`config.mk`:
```
export PLATFORM = ihp-sg13g2
export DESIGN_NAME = md_issue_ctrl
export DESIGN_NICKNAME = d
export VERILOG_FILES = /design/src/rtl/md_issue_ctrl.sv
export SDC_FILE = /design/constraint.sdc
export NUM_CORES = 1
export LEC_CHECK = 0
export BUFFER_PORTS_ARGS = -buffer_cell sg13g2_buf_4
export CORE_MARGIN = 25
export CORE_UTILIZATION = 51
export CTS_CLUSTER_DIAMETER = 40
export DETAILED_ROUTE_END_ITERATION = 7
export GPL_ROUTABILITY_DRIVEN = 0
export PLACE_DENSITY = 0.87
export RECOVER_POWER = 100
export REMOVE_ABC_BUFFERS = 1
export SYNTH_ARGS = -nofsm -noshare
export SYNTH_HDL_FRONTEND = slang
export SYNTH_SLANG_ARGS = --single-unit
```
`constraint.sdc`:
```
create_clock -name clk_i -period 3 [get_ports clk_i]
set_input_delay 0.45 -clock clk_i [delete_from_list [all_inputs] [get_ports clk_i]]
set_output_delay 0.45 -clock clk_i [all_outputs]
set_load 0.05 [all_outputs]
```
`src/rtl/md_issue_ctrl.sv`:
```
// rtl/md_issue_ctrl.sv - two-requester issue controller for a slow multiply/divide unit
module md_issue_ctrl (
    input  logic        clk_i,
    input  logic        rst_i,
    input  logic        req0_valid_i,
    output logic        req0_ready_o,
    input  logic [1:0]  req0_operator_i,
    input  logic [1:0]  req0_signed_mode_i,
    input  logic [31:0] req0_op_a_i,
    input  logic [31:0] req0_op_b_i,
    input  logic        req1_valid_i,
    output logic        req1_ready_o,
    input  logic [1:0]  req1_operator_i,
    input  logic [1:0]  req1_signed_mode_i,
    input  logic [31:0] req1_op_a_i,
    input  logic [31:0] req1_op_b_i,
    input  logic        kill_i,
    output logic        rsp_valid_o,
    input  logic        rsp_ready_i,
    output logic        rsp_id_o,
    output logic [31:0] rsp_result_o,
    output logic [5:0]  rsp_cycles_o,
    output logic        md_mult_en_o,
    output logic        md_div_en_o,
    output logic [1:0]  md_operator_o,
    output logic [1:0]  md_signed_mode_o,
    output logic [31:0] md_op_a_o,
    output logic [31:0] md_op_b_o,
    output logic        md_equal_to_zero_o,
    input  logic        md_valid_i,
    input  logic [31:0] md_result_i
);

    typedef enum logic [1:0] {IDLE, ISSUE, RESP, DRAIN} state_t;

    state_t      state_q;
    logic        prio_q;
    logic [1:0]  op_q;
    logic [1:0]  sm_q;
    logic [31:0] a_q;
    logic [31:0] b_q;
    logic [31:0] result_q;
    logic        id_q;
    logic [5:0]  cnt_q;

    logic        gnt0;
    logic        gnt1;
    logic        accept;
    logic        active;
    logic [5:0]  cnt_next;

    // prio_q names the requester that wins when both are valid
    assign gnt0   = req0_valid_i & (~req1_valid_i | ~prio_q);
    assign gnt1   = req1_valid_i & (~req0_valid_i |  prio_q);

    assign req0_ready_o = (state_q == IDLE) & gnt0 & ~kill_i;
    assign req1_ready_o = (state_q == IDLE) & gnt1 & ~kill_i;
    assign accept       = req0_ready_o | req1_ready_o;

    assign active       = (state_q == ISSUE) | (state_q == DRAIN);
    assign md_mult_en_o = active & ~op_q[1];
    assign md_div_en_o  = active &  op_q[1];

    assign md_operator_o      = op_q;
    assign md_signed_mode_o   = sm_q;
    assign md_op_a_o          = a_q;
    assign md_op_b_o          = b_q;
    assign md_equal_to_zero_o = (b_q == 32'd0);

    assign rsp_valid_o  = (state_q == RESP);
    assign rsp_id_o     = id_q;
    assign rsp_result_o = result_q;
    assign rsp_cycles_o = cnt_q;

    assign cnt_next = (cnt_q == 6'd63) ? cnt_q : cnt_q + 6'd1;

    always_ff @(posedge clk_i) begin
        if (rst_i) begin
            state_q  <= IDLE;
            prio_q   <= 1'b0;
            op_q     <= 2'd0;
            sm_q     <= 2'd0;
            a_q      <= 32'd0;
            b_q      <= 32'd0;
            result_q <= 32'd0;
            id_q     <= 1'b0;
            cnt_q    <= 6'd0;
        end else begin
            case (state_q)
                IDLE: begin
                    if (accept) begin
                        op_q    <= gnt1 ? req1_operator_i    : req0_operator_i;
                        sm_q    <= gnt1 ? req1_signed_mode_i : req0_signed_mode_i;
                        a_q     <= gnt1 ? req1_op_a_i        : req0_op_a_i;
                        b_q     <= gnt1 ? req1_op_b_i        : req0_op_b_i;
                        id_q    <= gnt1;
                        prio_q  <= ~gnt1;
                        cnt_q   <= 6'd0;
                        state_q <= ISSUE;
                    end
                end
                ISSUE: begin
                    cnt_q <= cnt_next;
                    if (md_valid_i) begin
                        if (kill_i) begin
                            state_q <= IDLE;
                        end else begin
                            result_q <= md_result_i;
                            state_q  <= RESP;
                        end
                    end else if (kill_i) begin
                        state_q <= DRAIN;
                    end
                end
                RESP: begin
                    if (kill_i || rsp_ready_i) begin
                        state_q <= IDLE;
                    end
                end
                DRAIN: begin
                    // the unit must finish on its own before anything new may start
                    cnt_q <= cnt_next;
                    if (md_valid_i) begin
                        state_q <= IDLE;
                    end
                end
                default: state_q <= IDLE;
            endcase
        end
    end

endmodule
```
==> impl_metrics.tcl, run 1 <==
set metrics [dict create \
    status "finished, violations left" \
    violations "max-fanout violations" \
    antenna_found_initial 0 \
    slew_violations 0 \
    synth_cell_types 28 \
    power_density_mw_per_mm2 241 \
    core-area_mm2 0.0181 \
    clock-sinks 110 \
    vdd_drop_max_mv 3.42 \
    crit_fanout 8 \
    rrSetupSlack_ps 1180 \
    dr.pass1.iters 5 \
    drv_fanout 1 \
    root_buffer "buf_4" \
    worstPathArrival_ps 1420 \
    cts_setup_buffers 0 \
    diodes 0 \
    insertion_delay_ps 330 \
    ys_seq_area_frac 0.559 \
    crit_path_cell_trace "nor3_1, nand2_1, nor2_1, buf_1" \
    syn_area_per_cell_um2 16.3 \
    area_delta_synth_final_pct 46.1 \
    min_path_type "input port to flip-flop" \
    die-area_mm2 0.0351 \
    finalNonFillerCells 1017 \
    initial_utilization 0.533 \
    drc 0 \
    num-nets-final 1192 \
    grt_overflow 0 \
    whs_ps 268 \
    hold_viol_final 0 \
    grt_pass1_vias 5696 \
    cts.path.max_buffers 2 \
    rows 35 \
    tritoncts "built" \
    via_per_inst 5.41 \
    dr_total_vias 5497 \
    maxCapViolations 0 \
    reg2reg_from "state_q[0]" \
    fin_crit_sh 0.624 \
    syn_area_mm2 0.00964 \
    endpoint_kind "output port" \
    fp.dieH_um 187 \
    fin_setup_tns_ps 0 \
    setup_viol 0 \
    tightest_slew_ps 729 \
    ant_nets 0 \
    worst_slack_ps 1130 \
    ys_seq_elements 110 \
    postSynthCellCount 593 \
    grt_pass1_wl_um 43700 \
    nWellTaps 0 \
    boundaryPins 288 \
    cts_buffers 17 \
    port_buffers 287 \
    yosysWarnings 1 \
    cts.clk_slew.worst_paths_ps 40 \
    fin_crit_ps 1870 \
    start_kind "flip-flop" \
    initialDrtViolationCount 404 \
    die_w_um 187 \
    place_ws_ps 1130 \
    cpMaxStageDelayCell "nor3_1" \
    crit_required_ps 2550 \
    clock.fmax_mhz 534 \
    grt_usage 0.111 \
    max_stage_delay_ps 340 \
    slew_headroom 0.709 \
    htree_num_levels 4 \
    place_inst 998 \
    grt_max_degree 17 \
    dp_hpwl_um 25800 \
    startpoint "state_q[0]" \
    worst-setup-path-type "flip-flop to output port" \
    rsz0062_at_grt "no" \
    cts_hold_buf 0 \
    power_leakage_uw 0.350 \
    hold_start "req0_op_a_i[24]" \
    n_fill_cell 808 \
    clock_skew_ps 4.62 \
    wl_um 29600 \
    cts_resized 0 \
    wl_per_cell_um 29.1 \
    worst-path-buf-inv 1 \
    fin_util 0.778 \
    drive_above_1_share 0.186 \
    path_delay_family "simple AND/OR/NAND/NOR gates" \
]
report_power, final:
part | switching [uW] | internal [uW]
Clock | 336 | 404
Combinational | 325 | 201
Sequential | 36.1 | 2090
Total | 697 | 2700
path summary, 6_finish.rpt:
| kind | endpoint | depth (start not counted) |
|---|---|---|
| worst max register to register | md_op_a_o[17] | 6 |
| worst min register to register | rsp_result_o[29] | 2 |
| worst max-delay path | req0_ready_o | 4 |
| worst min-delay path | md_op_a_o[24] | 3 |
cell usage in the layout (no fill, tap or decap), drive strengths merged:
| cell | n |
|---|---|
| inv | 8 |
| a21oi | 39 |
| nor4 | 10 |
| nand3 | 64 |
| dfrbpq | 110 |
| and3 | 1 |
| and2 | 3 |
| or3 | 1 |
| a22oi | 40 |
| nand4 | 3 |
| a221oi | 1 |
| nor2b | 34 |
| mux2 | 1 |
| nor3 | 3 |
| or2 | 2 |
| o21ai | 63 |
| tiehi | 110 |
| and4 | 1 |
| nand2 | 147 |
| nand2b | 3 |
| buf | 365 |
| nor2 | 8 |
final cells by class:
| cell class | instances | area [um2] | share of cell area |
|---|---|---|---|
| multi-input cells | 424 | 3690 | 0.262 |
| flip-flops and latches | 110 | 5390 | 0.383 |
| inverters | 6 | 32.7 | 0.00232 |
| repair buffers | 348 | 3770 | 0.268 |
| clock buffers | 17 | 392 | 0.0278 |
| tie cells | 110 | 798 | 0.0567 |
| clock inverters | 2 | 10.9 | 0.000773 |
cell usage after synthesis:
cell type / number / share of area
nand2_1: 147 / 0.11
nor2_1: 8 / 0.0060
nor3_1: 2 / 0.0019
nor3_2: 1 / 0.0017
nand3_1: 64 / 0.060
dfrbpq_1: 110 / 0.56
tiehi: 1 / 0.00075
and3_1: 1 / 0.0013
mux2_1: 1 / 0.0019
and4_1: 1 / 0.0015
inv_1: 6 / 0.0034
or2_1: 2 / 0.0019
o21ai_1: 63 / 0.059
or3_1: 1 / 0.0013
buf_1: 36 / 0.027
a21oi_1: 38 / 0.036
nand2b_1: 3 / 0.0028
nor4_2: 2 / 0.0045
buf_2: 8 / 0.0075
a21oi_2: 1 / 0.0015
buf_4: 4 / 0.0060
nand4_1: 3 / 0.0034
a221oi_1: 1 / 0.0015
a22oi_1: 40 / 0.045
nor2b_1: 34 / 0.032
buf_8: 4 / 0.0098
and2_1: 3 / 0.0028
nor4_1: 8 / 0.0090
tightest hold or removal path, delay by kind of cell:
kind / cells / cell delay (ps)
and+or+nand+nor: 2 / 70
buffers and inverters: 1 / 60
per-layer routing:
layer / wire length (um) / track usage / part of all wire / vias up
Metal5: 0 / 0 / 0 / -
Metal4: 1100 / 0.00619 / 0.037 / 0
Metal3: 12600 / 0.169 / 0.43 / 149
Metal1: - / - / - / 2876
Metal2: 15900 / 0.282 / 0.54 / 2472
state kept, by name, indices dropped and copies added (netlist names):
register	cells
md_op_b_o	32
md_operator_o	2
md_op_a_o	32
prio_q	1
rsp_result_o	32
rsp_cycles_o	6
state_q	2
rsp_id_o	1
md_signed_mode_o	2
kinds of logic (layout without fill, tap and decap cells):
kind of cell,count (synthesis),in the layout,share of synthesized area
compound gates,143,143,0.143
simple gates,280,280,0.241
mux,1,1,0.00188
flops,110,110,0.559
other cells,1,110,0.000753
buf+inv,58,373,0.0538
per-stage QoR:
step                      total power (uW)  area (um2)
after global placement                2720       14600
final                                 3390       14100
after global routing                  3500       14100
after CTS                             3470       15000
after detailed placement              2730       14600
after floorplan                       2420        9940
Power figures use the tool's default switching activity.
==> inputs of run 2 (changes only) <==
--- a/config.mk
+++ b/config.mk
@@ -5,13 +5,14 @@
 export SDC_FILE = /design/constraint.sdc
 export NUM_CORES = 1
 export LEC_CHECK = 0
+export ABC_AREA = 1
 export BUFFER_PORTS_ARGS = -buffer_cell sg13g2_buf_4
 export CORE_MARGIN = 25
-export CORE_UTILIZATION = 51
+export CORE_UTILIZATION = 43
 export CTS_CLUSTER_DIAMETER = 40
 export DETAILED_ROUTE_END_ITERATION = 7
 export GPL_ROUTABILITY_DRIVEN = 0
-export PLACE_DENSITY = 0.87
+export PLACE_DENSITY = 0.78
 export RECOVER_POWER = 100
 export REMOVE_ABC_BUFFERS = 1
 export SYNTH_ARGS = -nofsm -noshare
==> constraint.sdc (replaced) <==
create_clock -name clk_i -period 1.6 [get_ports clk_i]
set_input_delay 0.24 -clock clk_i [delete_from_list [all_inputs] [get_ports clk_i]]
set_output_delay 0.24 -clock clk_i [all_outputs]
set_load 0.05 [all_outputs]
==> run 2 against run 1 <==
The run still ends with max-fanout violations unresolved. Via count decreased by 4.9%. Design area up 2.6%. Clock power grew to 3.1 times the previous value. Die area is 13% higher. Largest cell class unchanged. Largest power group unchanged.
==> impl_metrics.tcl, run 2 <==
set metrics [dict create \
    status "finished, violations left" \
    violations "max-fanout violations" \
    tightest_slew_ps 349 \
    cts_hold_buf 0 \
    synth_cell_types 23 \
    maxCapViolations 0 \
    crit_fanout 8 \
    worst-setup-path-type "flip-flop to output port" \
    start_kind "flip-flop" \
    num-nets-final 1188 \
    netlist.top_cell.by_area "dfrbpq_1" \
    final_area_mm2 0.0145 \
    yosysMostFrequentCell "a21oi_1" \
    wl_um 28400 \
    tritoncts "built" \
    synth.mux.area_fraction 0 \
    grt_usage 0.0950 \
    dp_hpwl_um 24800 \
    fin_setup_tns_ps 0 \
    p_clk_frac 0.308 \
    layout_commonest_cell "buf_1" \
    antenna_found_initial 0 \
    initial_utilization 0.436 \
    via_per_inst 5.16 \
    p_comb_frac 0.145 \
    grt_pass1_wl_um 41100 \
    rsz0062_at_grt "no" \
    synth_area_leaders "dfrbpq_1 (57%), a21oi_1 (13%), o21ai_1 (6.1%)" \
    vdd_drop_max_mv 8.81 \
    cts.clk_slew.worst_paths_ps 30 \
    die-area_mm2 0.0396 \
    clock.fmax_mhz 675 \
    slew_headroom 0.861 \
    grt_overflow 0 \
    internal-power_uw 5850 \
    total_power_uw 7350 \
    wl_per_cell_um 28.0 \
    hold_viol_final 0 \
    drc 0 \
    syn_area_per_cell_um2 16.8 \
    insertion_delay_ps 290 \
    cts.path.max_buffers 2 \
    syn_area_mm2 0.00954 \
    grt_max_degree 17 \
    slew_violations 0 \
    dr_total_vias 5230 \
    seqPwrFrac 0.547 \
    rows 39 \
    placed_area_mm2 0.0146 \
    place_inst 994 \
    ys_seq_elements 110 \
    endpoint_kind "output port" \
    yosysWarnings 1 \
    drive_above_1_share 0.208 \
    diodes 0 \
    cts_buffers 17 \
    clock-sinks 110 \
    nWellTaps 0 \
    layout_common_cells "buf_1 (181), buf_4 (177), a21oi_1 (135)" \
    swShare 0.204 \
    grt_pass1_vias 5412 \
    ant_nets 0 \
    core-area_mm2 0.0219 \
    dr.pass1.iters 4 \
    worstPathArrival_ps 1240 \
    drv_fanout 1 \
    fin_crit_ps 1480 \
    synthTopCellsByCount "a21oi_1 (135), dfrbpq_1 (110), o21ai_1 (64)" \
    synth.top_cell.area_share 0.565 \
    synth_compound_area_frac 0.235 \
    ys_seq_area_frac 0.565 \
    postSynthCellCount 568 \
    crit_required_ps 1360 \
    switching_power_uw 1500 \
    setup_viol 0 \
    die_w_um 199 \
    power_density_mw_per_mm2 509 \
    yosys.area_share.simple 0.112 \
    min_path_type "input port to flip-flop" \
    fp.dieH_um 199 \
    port_buffers 287 \
    area_delta_synth_final_pct 51.5 \
    synth_comb_area_leader "compound AO/OA/AOI/OAI gates" \
    synth-main-ff-cell "dfrbpq_1" \
    htree_num_levels 4 \
    n_fill_cell 1139 \
    boundaryPins 288 \
    clock_skew_ps 2.89 \
    finalNonFillerCells 1013 \
    root_buffer "buf_8" \
    fin_crit_sh 0.926 \
    initialDrtViolationCount 258 \
    power_leakage_uw 0.557 \
    synth_xor_area_frac 0 \
]
-- run 2: changes by cell type in the layout (fill, tap and decap cells not counted), sizes merged, moves of 2 or more --
cell    delta
nor2      +11
nand2     -91
inv       +41
or2        -2
a21oi     +96
nand3     -61
and2       -3
nor4       -2
nand2b     -2
buf       +15
-- run 2: routing by layer --
layer   vias to the layer above  routed length (um)  share of wire  track usage
Metal1                     2820                   -              -            -
Metal5                        -                   0              0            0
Metal4                        0                 553          0.019      0.00203
Metal3                       80               11400           0.40        0.138
Metal2                     2330               16400           0.58        0.253
-- run 2: stage by stage --
step / worst slack, ps / hold WS, ps / utilization
6_report: 118 / 108 / 0.661
5_1_grt: 18.1 / 85.6 / 0.661
4_1_cts: 77.1 / 91.2 / 0.701
3_5_place_dp: 260 / 300 / 0.666
3_3_place_gp: 301 / 297 / 0.666
2_1_floorplan: -1230 / 293 / -
-- run 2: what timing repair did --
item / 4_1_cts / 5_1_grt
resized for setup: 0 / 1
endpoints found under the setup margin: 0 / 1
setup buffers: 0 / 0
-- run 2: critical path, cell delays in order (launching register included) --
cell and delay, ps:
dfrbpq_1 220, nor2_2 100, nand2_2 80, nor2_2 150, buf_1 200, buf_2 200
-- run 2: cell type report --
| type | count | area (um2) | share of cell area |
|---|---|---|---|
| sequential | 110 | 5390 | 0.373 |
| tie | 110 | 798 | 0.0552 |
| timing repair buffer | 363 | 3940 | 0.273 |
| inverter | 47 | 259 | 0.0180 |
| multi-input combinational | 364 | 3300 | 0.228 |
| clock buffer | 17 | 749 | 0.0519 |
| clock inverter | 2 | 10.9 | 0.000753 |
-- run 2: power by group through the flow --
stage	Combinational [uW]	Sequential, uW	Clock, uW
floorplan	302	4310	0
global placement	1180	4060	0
detailed placement	1190	4060	0
CTS	1200	4030	2310
global route	1150	4030	2400
finish	1070	4020	2260
-- run 2: path summary, 6_finish.rpt --
check,slack [ps],cells after the start,start,to
max,120,5,state_q[0],req1_ready_o
min,110,2,rst_i,md_op_a_o[7]
max reg2reg,170,9,state_q[0],rsp_cycles_o[4]
min reg2reg,300,2,md_op_a_o[20],md_op_a_o[20]
-- run 2: kinds of logic after synthesis --
kind of cell / after synthesis
buffers and inverters: 93
AOI/OAI and AO/OA: 239
DFF: 110
and+or+nand+nor: 125
other: 1
==> inputs of run 3 (changes only) <==
--- a/config.mk
+++ b/config.mk
@@ -8,11 +8,12 @@
 export ABC_AREA = 1
 export BUFFER_PORTS_ARGS = -buffer_cell sg13g2_buf_4
 export CORE_MARGIN = 25
-export CORE_UTILIZATION = 43
-export CTS_CLUSTER_DIAMETER = 40
+export CORE_UTILIZATION = 44
+export CTS_BUF_LIST = sg13g2_buf_8
+export CTS_CLUSTER_DIAMETER = 120
 export DETAILED_ROUTE_END_ITERATION = 7
 export GPL_ROUTABILITY_DRIVEN = 0
-export PLACE_DENSITY = 0.78
+export PLACE_DENSITY = 0.8
 export RECOVER_POWER = 100
 export REMOVE_ABC_BUFFERS = 1
 export SYNTH_ARGS = -nofsm -noshare
==> run 3 against run 2 <==
The flow still finishes with violations (max-fanout violations). Clock-buffer cell count is the same. Design area shrank 2.7%. Clock skew grew 2.7 ps. Total power shrank 12%. Sequential share of layout area grew 1.0 points. Sequential cell count is the same. Cell count is essentially flat. Register-to-register slack is essentially flat. First-iteration DRC count shrank 8.5%. Critical path type is now flip-flop to flip-flop. Highest routed layer unchanged.
==> impl_metrics.tcl, run 3 (same netlist as run 2, synthesis figures left out) <==
set metrics [dict create \
    min_path_type "input port to flip-flop" \
    clock-sinks 110 \
    core-area_mm2 0.0210 \
    drv_fanout 1 \
    tritoncts "built" \
    worst_slack_ps 170 \
    via_per_inst 5.20 \
    initial_utilization 0.453 \
    drc 0 \
    hold_viol_final 0 \
    num-nets-final 1187 \
    dp_hpwl_um 25000 \
    cts_setup_buffers 0 \
    dr_total_vias 5259 \
    diodes 0 \
    finalNonFillerCells 1012 \
    slew_headroom 0.883 \
    ant_nets 0 \
    place_inst 993 \
    status "finished, violations left" \
    power_density_mw_per_mm2 462 \
    grt_pass1_vias 5468 \
    cts_hold_buf 0 \
    wl_per_cell_um 28.2 \
    crit_fanout 8 \
    wl_um 28600 \
    grt_max_degree 17 \
    total_power_uw 6500 \
    cts_buffers 17 \
    crit_required_ps 1700 \
    dr.pass1.iters 4 \
    root_buffer "buf_8" \
    worst-setup-path-type "flip-flop to flip-flop" \
    fin_util 0.669 \
    htree_num_levels 4 \
    layout_commonest_cell "buf_1" \
    die_w_um 197 \
    n_fill_cell 1162 \
    fin_crit_ps 1430 \
    boundaryPins 288 \
    layout_common_cells "buf_1 (185), buf_4 (174), a21oi_1 (135)" \
    violations "max-fanout violations" \
    tightest_slew_ps 294 \
    power_leakage_uw 0.505 \
    cts.clk_slew.worst_paths_ps 30 \
    cts.path.max_buffers 2 \
    grt_usage 0.0969 \
    die-area_mm2 0.0389 \
    fin_crit_sh 0.894 \
    setup_viol 0 \
    endpoint_kind "flip-flop" \
    nWellTaps 0 \
    grt_pass1_wl_um 41200 \
    clock_skew_ps 5.60 \
    antenna_found_initial 0 \
    start_kind "flip-flop" \
    grt_overflow 0 \
    rsz0062_at_grt "no" \
    area_delta_synth_final_pct 47.4 \
    insertion_delay_ps 230 \
    vdd_drop_max_mv 10.9 \
    drive_above_1_share 0.205 \
    cts_resized 0 \
    initialDrtViolationCount 236 \
    port_buffers 287 \
    rows 38 \
    slew_violations 0 \
    clock.fmax_mhz 699 \
    place_ws_ps 162 \
    maxCapViolations 0 \
    fp.dieH_um 197 \
    worstPathArrival_ps 1530 \
]
-- run 3: path summary, 6_finish.rpt --
path / start / endpoint / slack [ps] / depth (start not counted)
worst max-delay path: state_q[0] / md_op_a_o[30] / 170 / 7
worst min-delay path: md_result_i[27] / rsp_result_o[27] / 170 / 3
worst max register to register: state_q[0] / md_op_a_o[30] / 170 / 7
worst min register to register: md_op_a_o[12] / md_op_a_o[12] / 300 / 2
-- run 3: critical path, stage by stage, from the launching register on --
cell	delay [ps]
dfrbpq_1	220
nor2_2	100
nand3_1	200
nor2_2	160
buf_1	200
buf_1	190
a22oi_1	120
a21oi_1	100
-- run 3: layout make-up --
type                            count  area (um2)  share of cell area
Clock buffer                       17         401              0.0285
Timing Repair Buffer              362        3900               0.277
Inverter                           47         259              0.0185
Tie cell                          110         798              0.0568
Clock inverter                      2        10.9            0.000774
Sequential cell                   110        5390               0.383
Multi-Input combinational cell    364        3310               0.235
-- run 3: routing by layer --
layer | up-vias | global-route usage | wire [um]
Metal5 | - | 0 | 0
Metal3 | 66 | 0.138 | 11200
Metal2 | 2371 | 0.264 | 17000
Metal4 | 0 | 0 | 343
Metal1 | 2822 | - | -
-- run 3: report_power, final --
group	switching, uW	internal, uW	total, uW
registers	73.8	3940	4020
logic	666	397	1060
clock network	638	779	1420
total	1380	5120	6500
-- run 3: per-stage QoR --
stage | instance area, um2 | setup TNS (ps) | hold slack [ps]
after CTS | 14900 | 0 | 145
after detailed placement | 14500 | 0 | 298
after global placement | 14500 | 0 | 296
final | 14100 | 0 | 167
after global routing | 14100 | 0 | 128
after floorplan | 9760 | -79480 | 293
